### src/rtl/dsp_stream_select.sv
// Frame-aware N:1 AXI-Stream channel selector with AHB-Lite control registers.
// Channel switches and disables only take effect at frame boundaries.
module dsp_stream_select #(
    parameter  int DW = 16,
    parameter  int CH = 4,
    localparam int SW = $clog2(CH)
) (
    input  logic             clk,
    input  logic             reset,
    input  logic [CH*DW-1:0] tdata_s,
    input  logic [CH-1:0]    tvalid_s,
    input  logic [CH-1:0]    tlast_s,
    input  logic [CH-1:0]    tuser_s,
    output logic [CH-1:0]    tready_s,
    output logic [DW-1:0]    tdata_m,
    output logic             tvalid_m,
    output logic             tlast_m,
    output logic             tuser_m,
    input  logic             tready_m,
    input  logic [31:0]      haddr_s,
    input  logic [2:0]       hburst_s,
    input  logic [2:0]       hsize_s,
    input  logic [1:0]       htrans_s,
    input  logic [31:0]      hwdata_s,
    input  logic             hwrite_s,
    input  logic             hsel_s,
    output logic [31:0]      hrdata_s,
    output logic             hreadyout_s,
    output logic             hresp_s,
    output logic             interrupt
);

    typedef enum logic [1:0] {IDLE, WAIT_SOF, PASS} state_t;

    state_t        state, state_nx;
    logic          en, drain, irqen, swdone;
    logic [SW-1:0] sel, act, act_nx;
    logic [31:0]   fcnt;
    logic          wr_q;
    logic [1:0]    addr_q;
    logic          ahb_valid, wr_ctrl, wr_fcnt, wr_irq, sel_ok;
    logic [31:0]   ctrl_rd, status_rd, rd_mux;
    logic [DW-1:0] act_data;
    logic          act_valid, act_last, act_user;
    logic          out_free, accept, set_done;
    logic          unused;

    assign hreadyout_s = 1'b1;
    assign hresp_s     = 1'b0;
    assign unused      = ^{hburst_s, hsize_s, htrans_s[0], haddr_s, hwdata_s};

    assign act_data  = tdata_s[act*DW +: DW];
    assign act_valid = tvalid_s[act];
    assign act_last  = tlast_s[act];
    assign act_user  = tuser_s[act];
    assign out_free  = !tvalid_m || tready_m;

    // ---------------- AHB-Lite slave ----------------
    assign ahb_valid = hsel_s && htrans_s[1];
    assign wr_ctrl   = wr_q && (addr_q == 2'd0);
    assign wr_fcnt   = wr_q && (addr_q == 2'd2);
    assign wr_irq    = wr_q && (addr_q == 2'd3);
    assign sel_ok    = 32'(hwdata_s[8 +: SW]) < 32'(CH);

    always_comb begin
        ctrl_rd            = '0;
        ctrl_rd[0]         = en;
        ctrl_rd[1]         = drain;
        ctrl_rd[2]         = irqen;
        ctrl_rd[8 +: SW]   = sel;
        status_rd          = '0;
        status_rd[0]       = (state == PASS);
        status_rd[1]       = (state == PASS) && ((sel != act) || !en);
        status_rd[8 +: SW] = act;
        case (haddr_s[3:2])
            2'd0:    rd_mux = ctrl_rd;
            2'd1:    rd_mux = status_rd;
            2'd2:    rd_mux = fcnt;
            default: rd_mux = {31'b0, swdone};
        endcase
    end

    always_ff @(posedge clk or posedge reset) begin
        if (reset) begin
            wr_q     <= 1'b0;
            addr_q   <= 2'd0;
            hrdata_s <= '0;
        end else begin
            wr_q   <= ahb_valid && hwrite_s;
            addr_q <= haddr_s[3:2];
            if (ahb_valid && !hwrite_s)
                hrdata_s <= rd_mux;
        end
    end

    always_ff @(posedge clk or posedge reset) begin
        if (reset) begin
            en     <= 1'b0;
            drain  <= 1'b0;
            irqen  <= 1'b0;
            sel    <= '0;
            fcnt   <= '0;
            swdone <= 1'b0;
        end else begin
            if (wr_ctrl) begin
                en    <= hwdata_s[0];
                drain <= hwdata_s[1];
                irqen <= hwdata_s[2];
                if (sel_ok)
                    sel <= hwdata_s[8 +: SW];
            end
            if (wr_fcnt)
                fcnt <= '0;
            else if (tvalid_m && tready_m && tlast_m)
                fcnt <= fcnt + 32'd1;
            // a switch completing in the same cycle as a W1C keeps SWDONE set
            if (set_done)
                swdone <= 1'b1;
            else if (wr_irq && hwdata_s[0])
                swdone <= 1'b0;
        end
    end

    assign interrupt = swdone & irqen;

    // ---------------- selection FSM ----------------
    always_ff @(posedge clk or posedge reset) begin
        if (reset) begin
            state <= IDLE;
            act   <= '0;
        end else begin
            state <= state_nx;
            act   <= act_nx;
        end
    end

    always_comb begin
        state_nx = state;
        act_nx   = act;
        tready_s = {CH{drain}};
        accept   = 1'b0;
        set_done = 1'b0;
        case (state)
            IDLE: begin
                if (en) begin
                    act_nx   = sel;
                    state_nx = WAIT_SOF;
                end
            end
            WAIT_SOF: begin
                if (!en) begin
                    state_nx = IDLE;
                end else begin
                    // non-SOF beats are flushed; SOF waits for a free output slot
                    tready_s[act] = !act_user || out_free;
                    if (act_valid && act_user && out_free) begin
                        accept   = 1'b1;
                        set_done = 1'b1;
                        state_nx = PASS;
                    end
                end
            end
            PASS: begin
                tready_s[act] = out_free;
                if (act_valid && out_free) begin
                    accept = 1'b1;
                    if (act_last) begin
                        if (!en) begin
                            state_nx = IDLE;
                        end else if (sel != act) begin
                            act_nx   = sel;
                            state_nx = WAIT_SOF;
                        end
                    end
                end
            end
            default: state_nx = IDLE;
        endcase
    end

    // ---------------- output register ----------------
    always_ff @(posedge clk or posedge reset) begin
        if (reset) begin
            tdata_m  <= '0;
            tvalid_m <= 1'b0;
            tlast_m  <= 1'b0;
            tuser_m  <= 1'b0;
        end else if (accept) begin
            tdata_m  <= act_data;
            tvalid_m <= 1'b1;
            tlast_m  <= act_last;
            tuser_m  <= act_user;
        end else if (tready_m) begin
            tvalid_m <= 1'b0;
        end
    end

endmodule

### config.mk
export PLATFORM = ihp-sg13g2
export DESIGN_NAME = dsp_stream_select
export DESIGN_NICKNAME = d
export VERILOG_FILES = /design/src/rtl/dsp_stream_select.sv
export SDC_FILE = /design/constraint.sdc
export NUM_CORES = 1
export LEC_CHECK = 0
export ABC_AREA = 1
export BUFFER_PORTS_ARGS = -buffer_cell sg13g2_buf_4
export CAP_MARGIN = 40
export CORE_UTILIZATION = 50
export CTS_CLUSTER_SIZE = 5
export DETAILED_ROUTE_END_ITERATION = 16
export GPL_TIMING_DRIVEN = 0
export PLACE_DENSITY = 0.82
export SLEW_MARGIN = 20
export SYNTH_ARGS = -nofsm -noshare
export SYNTH_HDL_FRONTEND = slang
export SYNTH_SLANG_ARGS = --single-unit
### constraint.sdc
create_clock -name clk -period 2.5 [get_ports clk]
set_input_delay 0.5 -clock clk [delete_from_list [all_inputs] [get_ports clk]]
set_output_delay 0.5 -clock clk [all_outputs]
set_load 0.01 [all_outputs]
==> results of run 1 <==
## through the flow
stage / TNS [ps] / power (mW) / setup WS (ps) / util, % / instances
after floorplan: 0 / 3.245 / 137.2 / - / 583
after global placement: -46630 / 3.790 / -514.5 / 62.53 / 727
after detailed placement: 0 / 3.881 / 524.8 / 64.21 / 768
after CTS: 0 / 4.732 / 154.2 / 66.43 / 785
after global routing: 0 / 4.928 / 11.62 / 66.43 / 785
final: 0 / 4.733 / 156.7 / 66.43 / 785
## cell type report
cell class	instances	area [um^2]	share of cell area (%)
plain buffers	30	293.9	2.506
repair buffers	185	2388	20.36
flip-flops and latches	96	4703	40.10
inverters	71	390.1	3.326
clock buffers	17	391.9	3.342
tie cells	2	14.52	0.1238
multi-input cells	384	3547	30.24
## cells in the final DEF (no fill, tap or decap), drive strengths merged
cell type  netlist  layout
nor4             1       1
tielo            1       1
a221oi           3       3
tiehi            1       1
nand2           70      70
and3             2       2
mux2             5       5
nand2b           4       4
buf             30     232
dfrbpq          96      96
o21ai           25      25
nand3b           2       2
inv             71      71
nand3           26      26
nor3            46      46
nor2            67      67
xnor2            2       2
a21oi           39      39
a21o            20      20
nand4            2       2
a22oi           43      43
and2            19      19
nor2b            8       8
## routing by layer
layer   vias to the layer above  share of wire, %
Metal5                        -             0.096
Metal2                     2285                51
Metal1                     2440                 -
Metal3                      172                44
Metal4                        4               4.6
## cell families (layout without fill, tap and decap cells)
group	after synthesis	in the layout	synth area share, %
AO/OA/AOI/OAI	130	130	15.03
XOR/XNOR	2	2	0.3245
buffers and inverters	101	303	7.645
flip-flops	96	96	52.56
multiplexers	5	5	1.014
other	2	2	0.1622
AND/OR/NAND/NOR	247	247	23.26
## power by group through the flow
stage | Sequential (mW) | Combinational (mW) | Clock, mW
6_report | 2.51 | 1.37 | 0.851
5_1_grt | 2.53 | 1.49 | 0.912
2_1_floorplan | 2.54 | 0.701 | 0
4_1_cts | 2.51 | 1.36 | 0.857
3_3_place_gp | 2.54 | 1.25 | 0
3_5_place_dp | 2.54 | 1.35 | 0
## registers in the layout (all words and copies together) (netlist names)
register  cells
tuser_m       1
wr_q          1
tvalid_m      1
sel           2
hrdata_s     32
act           2
addr_q        2
swdone        1
drain         1
tdata_m      16
fcnt         32
state         2
en            1
irqen         1
tlast_m       1
## worst min path at each step
stage / from / endpoint / slack, ps / depth (start not counted)
after global placement: fcnt[2] / fcnt[2] / 290 / 2
final: haddr_s[3] / addr_q[1] / 270 / 1
after detailed placement: hrdata_s[4] / hrdata_s[4] / 300 / 2
after floorplan: fcnt[2] / fcnt[2] / 270 / 2
after CTS: haddr_s[3] / addr_q[1] / 260 / 1
after global routing: haddr_s[3] / addr_q[1] / 240 / 1
==> results.md, run 1 <==
* Status: complete, but fails checks
* Failing checks: max-fanout violations
* Gpl congestion at 0.4944
* Clock Sinks at 96
* Total core area at about 0.018 mm^2
* Metal2 Use GR at 26.93%
* F_max at 426.7 MHz
* Rel. slew slack at 88.46%
* Crit path cell chain: buf_4 > nand2_1 > inv_1 > buf_2 > buf_1 > buf_1 > buf_1 > a21oi_1 > a21oi_1 > nand2b_1 > buf_4
* DRT Metal2 WL at around 11000 um
* Routed len/inst at 27.84 um
* Combinational cell fraction of total power at 28.9%
* CP startpoint: act[0]
* Count leader, synth: dfrbpq_1
* TAP cells at 0
* Post-synth design cell area at 0.008949 mm^2
* Max stage delay on crit path at approximately 220 ps
* Synth area leader: dfrbpq_1
* CTS tree: built
* Pleak at 452.5 nW
* Yosys reg bits at 96
* # diodes at 0
* Fin crit share at between 90% and 100%
* Clk pin slew, worst setup/hold paths at 40 ps
* Die Ht at around 170 um
* Layout cell share with drive strength beyond 1 at 23.82%
* Clock root buffer: buf_4
* I/O pins at 211
* Top-area cell type share of the netlist area at around 53%
* Routed WL at 21850 um
* Max-slew violations at 0
* Initial DRC count at 384
* Initial Utilization at around half
* Power share of the clock group at between 10% and 20%
* Die area at 0.02849 mm^2
* Hold WC Path Type: input port to register
* Slowest cell on the critical path: buf_1
* Vias in the first global route at 4794
* Cell count along the critical path at 11
* CP endpoint: tready_s[3]
* Final net count at 940
* Drt first pass iters at 4
* WL Metal3 at 9598 um
* Unrepaired setup endpoints after global routing: no
* Maximum vdd drop at a little under 0.008 V
* Sequential element share of the synthesized area at 52.56%
* Flop pwr share at 53.1%
* Synth cell count leaders: dfrbpq_1, inv_1, nand2_1
* CTS Buf Count at 17
* Initial antenna violation count at 0
* CP Capture Type: output pin
* Overflow after GRT at 0
* Synthesized Nets at 736
* Pwr/cell area at between 400 and 500 mW/mm^2
* Kind of cell adding the most delay to the critical path: buffers and inverters
* Routed via count at 4901
* Hold-fix buffers, CTS at 0
* Cells after Synth at 583
* Post-Syn Area per Cell at 15.35 um^2
* Fillers at 889
* Worst reg-to-reg path cell count at 11
* Global-route wire length before repair at 33700 um
* Syn. warnings at 1
* WHS at 267.9 ps
* Placed instance area at between 0.01 and 0.015 mm^2
* Worst Max-Slew Pin Slew at just under 300 ps
* H-tree depth at 4
* Die X at 168.8 um
* Skew-Pair Late Insertion Delay at 340 ps
* Pin count of the biggest net entering global routing at 17
* Final Hold Viols at 0
* Row cnt at 35
* Post-route cell area at 0.01173 mm^2
* Gr busiest metal: Metal2
* Post-CTS resize count at 0
* Critical path launch point type: register
* Worst EP arrival at 1840 ps
* Layout area overhead at 31.06%
* Main synth FF type: dfrbpq_1
* Crit Path Class: register to output pin
* DR DRC count at 0
* Final Critical Period at 2343 ps
* Setup violators final at 0
* Max-fanout violation count at 1
* Antenna Nets Post-Route at 0
* Vias per Instance at 6.243
* Reg2reg end: tdata_m[6]
* Clk_skew at 5.783 ps
* Total GRT Usage at just over 10%
* Metal4 Wirelength at just over 1000 um
* Worst reg2reg startpoint: en
* Required time worst endpoint at ~2000 ps
* Synth top area cells: dfrbpq_1, nand2_1, a22oi_1, nor2_1, nor3_1
* Net Sw Frac at 25.38%
* Post-CTS setup buffer count at 0
* Worst reg2reg setup slack at just over 800 ps
* Worst-path fanout max at 8
* CP most frequent cell: buf_1
* Metal3 Use GR at 15.74%
* WP buf/inv at 7
* Internal at 3.531 mW
* Clk buf depth at 2
* Max-cap violation count at 0
* Metal4 GRT Util at 0.08012%
* Distinct cells, synth at 31
* Switching power total at 1.201 mW
* DP Wirelength at 18130 um
* Port bufs at 144
Power figures use the tool's default switching activity.
==> inputs of run 2 (changes only) <==
--- a/config.mk
+++ b/config.mk
@@ -8,11 +8,14 @@
 export ABC_AREA = 1
 export BUFFER_PORTS_ARGS = -buffer_cell sg13g2_buf_4
 export CAP_MARGIN = 40
-export CORE_UTILIZATION = 50
+export CELL_PAD_IN_SITES_DETAIL_PLACEMENT = 0
+export CELL_PAD_IN_SITES_GLOBAL_PLACEMENT = 1
+export CORE_UTILIZATION = 38
 export CTS_CLUSTER_SIZE = 5
 export DETAILED_ROUTE_END_ITERATION = 16
 export GPL_TIMING_DRIVEN = 0
-export PLACE_DENSITY = 0.82
+export PLACE_DENSITY_LB_ADDON = 0.1
+export SETUP_SLACK_MARGIN = 0.2
 export SLEW_MARGIN = 20
 export SYNTH_ARGS = -nofsm -noshare
 export SYNTH_HDL_FRONTEND = slang
==> results.md, run 2 (synthesis results as in run 1) <==
* Routed WL at 23000 um
* Clock root buffer: buf_8
* Clk buf depth at 2
* Clk pin slew, worst setup/hold paths at roughly 30 ps
* Layout area overhead at 35.24%
* Max-fanout violation count at 1
* Die area at roughly 0.036 mm^2
* Die X at 188.5 um
* Worst EP arrival at 1640 ps
* Skew-Pair Late Insertion Delay at 300 ps
* Maximum vdd drop at 0.007295 V
* Failing checks: max-fanout violations
* Initial Utilization at slightly below 40%
* Final net count at 941
* Unrepaired setup endpoints after global routing: yes
* Final Power at 5.273 mW
* Crit Path Class: register to output pin
* F_max at 466.7 MHz
* Critical path launch point type: register
* Post-CTS setup buffer count at 0
* Drt first pass iters at 4
* Setup violators final at 0
* Worst reg2reg startpoint: en
* H-tree depth at 4
* CP Capture Type: output pin
* DP Wirelength at 19270 um
* Rel. slew slack at 89.08%
* Fin crit share at 85.70%
* Required time worst endpoint at 2000 ps
* Placed instance area at around 0.011 mm^2
* Cells on Worst Hold Path at 2
* Status: complete, but fails checks
* Hold Path Sink: hrdata_s[16]
* Initial DRC count at 241
* Max-slew violations at 0
* Total GRT Usage at 8.874%
* Max-cap violation count at 0
* Pleak at 772.2 nW
* Global-route wire length before repair at 35600 um
* Routed via count at 4749
* Antenna Nets Post-Route at 0
* Gpl congestion at 0.6069
* Row cnt at 40
* TNS Setup at 0 ps
* Fillers at 1356
* Worst-path fanout max at 8
* Layout cell share with drive strength beyond 1 at 24.43%
* Clk_skew at 5.819 ps
* TAP cells at 0
* Hold Path Origin: hrdata_s[16]
* Post-route cell area at 0.01210 mm^2
* CTS tree: built
* Overflow after GRT at 0
* Placed Cells incl. Taps at 769
* Vias per Instance at 6.042
* Vias in the first global route at about 5000
* Port bufs at 144
* Clock Sinks at 96
* Fin cells at 786
* Hold WC Path Type: register to register
* Worst reg-to-reg path cell count at 11
* # diodes at 0
* Most frequent cells in the layout: buf_4, dfrbpq_1, inv_1, nand2_1, nor2_1
* Routed len/inst at 29.26 um
* Commonest non-fill, non-tap cell in the layout: buf_4
* Die Ht at around 190 um
* Final Hold Viols at 0
* DR DRC count at 0
* CTS Buf Count at 17
* Initial antenna violation count at 0
* Worst Max-Slew Pin Slew at 273.9 ps
* Total core area at 0.02315 mm^2
* Pin count of the biggest net entering global routing at 17
* Hold-fix buffers, CTS at 0
* Pwr/cell area at ~440 mW/mm^2
* Largest regs: fcnt x32, hrdata_s x32, tdata_m x16
* WHS at between 300 and 400 ps
* Worst reg2reg setup slack at approximately 870 ps
* Reg2reg end: tdata_m[12]
* I/O pins at about 210
* Final Critical Period at 2142 ps
run 2: cell types whose count changed in the layout (fill, tap and decap cells not counted), sizes merged:
cell and change:
buf +1
run 2: cell type report:
cell class / count / area [um^2] / share of cell area (%)
Buffer: 30 / 293.9 / 2.429
Clock buffer: 17 / 749.3 / 6.192
Inverter: 71 / 391.9 / 3.238
Multi-Input combinational cell: 384 / 3547 / 29.31
Sequential cell: 96 / 4703 / 38.86
Tie cell: 2 / 14.52 / 0.1199
Timing Repair Buffer: 186 / 2402 / 19.85
run 2: how the worst max path moves through the flow:
stage,startpoint,to,slack (ps)
6_report,act[0],tready_s[1],360
5_1_grt,act[1],tready_s[0],200
4_1_cts,act[0],tready_s[1],260
3_5_place_dp,act[1],tready_s[0],520
3_3_place_gp,reset,tdata_m[9],510
2_1_floorplan,tready_m,tready_s[1],900
run 2: stage by stage:
step | util, % | setup slack, ps
after floorplan | - | 898.7
after global placement | 47.69 | 510.9
after detailed placement | 49.00 | 520.3
after CTS | 52.26 | 264.8
after global routing | 52.27 | 199.5
final | 52.27 | 357.5
run 2: timing repair:
item / CTS / global route
pin swaps: 0 / 0
cloned: 0 / 0
setup endpoints to repair: 2 / 2
gates resized for setup: 2 / 2
run 2: power by group:
group	switching, mW	internal (mW)	total [mW]
Sequential	0.103	2.41	2.52
Combinational	0.706	0.648	1.35
Clock	0.445	0.958	1.40
Total	1.25	4.02	5.27
run 2: metal layers:
metal | wire [um] | GRT usage, % | up-vias | part of all wire (%)
Metal4 | 373 | 0 | 2 | 1.6
Metal5 | 3 | 0 | - | 0.013
Metal1 | - | - | 2452 | -
Metal2 | 12200 | 22.47 | 2222 | 53
Metal3 | 10420 | 13.98 | 73 | 45
run 2: worst max-delay path, cell delays in order, from the launching register on:
cell and delay [ps]:
dfrbpq_1 170, buf_4 110, inv_2 40, nor2_2 90
buf_1 130, buf_2 150, buf_1 150, buf_2 170
o21ai_1 80, a21oi_1 80, a21o_1 100, buf_4 100
==> inputs of run 3 (changes only) <==
==> constraint.sdc (replaced) <==
create_clock -name clk -period 2.5 [get_ports clk]
set_input_delay 0.125 -clock clk [delete_from_list [all_inputs] [get_ports clk]]
set_output_delay 0.125 -clock clk [all_outputs]
set_load 0.01 [all_outputs]
==> results.md, run 3 (synthesis results as in run 1) <==
* Status: complete, but fails checks
* CTS Buf Count at 17
* Layout area overhead at 36.44%
* Maximum vdd drop at ~0.0065 V
* Largest regs: fcnt x32, hrdata_s x32, tdata_m x16
* Worst reg2reg startpoint: en
* Pin count of the biggest net entering global routing at 17
* Commonest non-fill, non-tap cell in the layout: buf_4
* Cell count along the critical path at 11
* F_max at 521.7 MHz
* Crit Path Class: register to output pin
* Worst-path fanout max at 8
* Setup ws final at 583.1 ps
* Unrepaired setup endpoints after global routing: no
* Clk buf depth at 2
* Total GRT Usage at 8.864%
* Most frequent cells in the layout: buf_4, dfrbpq_1, inv_1, nand2_1
* Final Critical Period at 1917 ps
* Setup violators final at 0
* Worst slack, placed at 864.5 ps
* WP buf/inv at 7
* Fin crit share at 76.67%
* CTS tree: built
* Worst Max-Slew Pin Slew at 240.1 ps
* Reg2reg end: tdata_m[2]
* Gpl congestion at 0.6095
* Global-route wire length before repair at between 30000 and 40000 um
* Crit path cell chain: buf_4 > inv_2 > nor2_2 > buf_1 > buf_1 > buf_1 > buf_1 > o21ai_1 > a21oi_1 > a21o_1 > buf_4
* Max-cap violation count at 0
* Pwr/cell area at 432.6 mW/mm^2
* Vias per Instance at 5.896
* Routed via count at 4670
* Skew-Pair Late Insertion Delay at 300 ps
* Clk pin slew, worst setup/hold paths at around 30 ps
* Max-fanout violation count at 1
* Initial antenna violation count at 0
* Cells on Worst Hold Path at 3
* Die area at roughly 0.036 mm^2
* Antenna Nets Post-Route at 0
* Critical path launch point type: register
* CP most frequent cell: buf_1
* Die Ht at approximately 190 um
* Layout cell share with drive strength beyond 1 at a little under a quarter
* Max-slew violations at 0
* Pleak at 768.0 nW
* Hold Path Origin: hwdata_s[0]
* Overflow after GRT at 0
* CP Capture Type: output pin
* Clock root buffer: buf_8
* Fillers at 1332
* Slowest cell on the critical path: buf_1
* # diodes at 0
* Initial Utilization at 38.65%
* Final Hold Viols at 0
* Die X at approximately 190 um
* Max stage delay on crit path at 220 ps
* Vias in the first global route at 4943
* Drt first pass iters at 4
* Kind of cell adding the most delay to the critical path: buffers and inverters
* Worst reg-to-reg path cell count at 11
* Clk_skew at 4.738 ps
* Worst reg2reg setup slack at 860 ps
* Hold Path Sink: en
* H-tree depth at 4
* Routed len/inst at 28.96 um
* DP Wirelength at 18830 um
* Total core area at between 0.02 and 0.025 mm^2
* Routed WL at 22940 um
* DR DRC count at 0
* Worst EP arrival at about 1800 ps
* Post-CTS resize count at 0
* Initial DRC count at 194
* Hold WC Path Type: input port to register
* Required time worst endpoint at about 2400 ps
* TAP cells at 0
* Failing checks: max-fanout violations
* Row cnt at 40
* Post-layout util at a little over half
* Clock Sinks at 96
* Rel. slew slack at 90.43%
* I/O pins at 211
* Final net count at 947
* Port bufs at 144
run 3: cell count changes in the layout (fill, tap and decap cells not counted), sizes merged:
| cell | delta |
|---|---|
| dlygate4sd3 | +8 |
| buf | -2 |
run 3: repair_timing:
item,in CTS,in global routing
hold buffers,5,3
setup buffers,0,0
hold endpoints to repair,4,3
run 3: cell type report:
| type | instances | area (um^2) | area share, % |
|---|---|---|---|
| Sequential cell | 96 | 4703 | 38.52 |
| Multi-Input combinational cell | 384 | 3547 | 29.05 |
| Timing Repair Buffer | 192 | 2511 | 20.57 |
| Clock buffer | 17 | 749.3 | 6.138 |
| Inverter | 71 | 390.1 | 3.195 |
| Buffer | 30 | 293.9 | 2.407 |
| Tie cell | 2 | 14.52 | 0.1189 |
run 3: how the worst max path moves through the flow:
stage,from,endpoint,slack [ps]
after global routing,act[0],tready_s[1],410
after floorplan,reset,act[0],510
after detailed placement,en,tdata_m[15],860
final,act[0],tready_s[1],580
after CTS,act[0],tready_s[1],570
after global placement,reset,tdata_m[9],-250
run 3: where the power goes:
group	switching, mW	internal (mW)
clock network	0.455	0.957
logic	0.710	0.646
registers	0.100	2.41
total	1.27	4.02
run 3: metal layers:
layer | GRT usage (%) | routed length [um] | up-vias
Metal4 | 0 | 318 | 0
Metal2 | 21.96 | 12200 | 2154
Metal3 | 14.33 | 10420 | 62
Metal1 | - | - | 2454
Metal5 | 0 | 0 | -
run 3: tightest hold or removal path: cells and delay by family:
| family | cells | cell delay (ps) |
|---|---|---|
| buffers and inverters | 2 | 110 |
| AO/OA/AOI/OAI | 1 | 70 |
run 3: through the flow:
step	hold WS [ps]	TNS (ps)	cells	power (mW)	area (um^2)
after floorplan	157.2	0	583	3.245	8949
after global placement	232.8	-21250	727	3.833	11040
after detailed placement	233.2	0	767	3.890	11330
after CTS	1.254	0	789	5.321	12160
after global routing	55.83	0	792	5.534	12210
final	40.35	0	792	5.282	12210
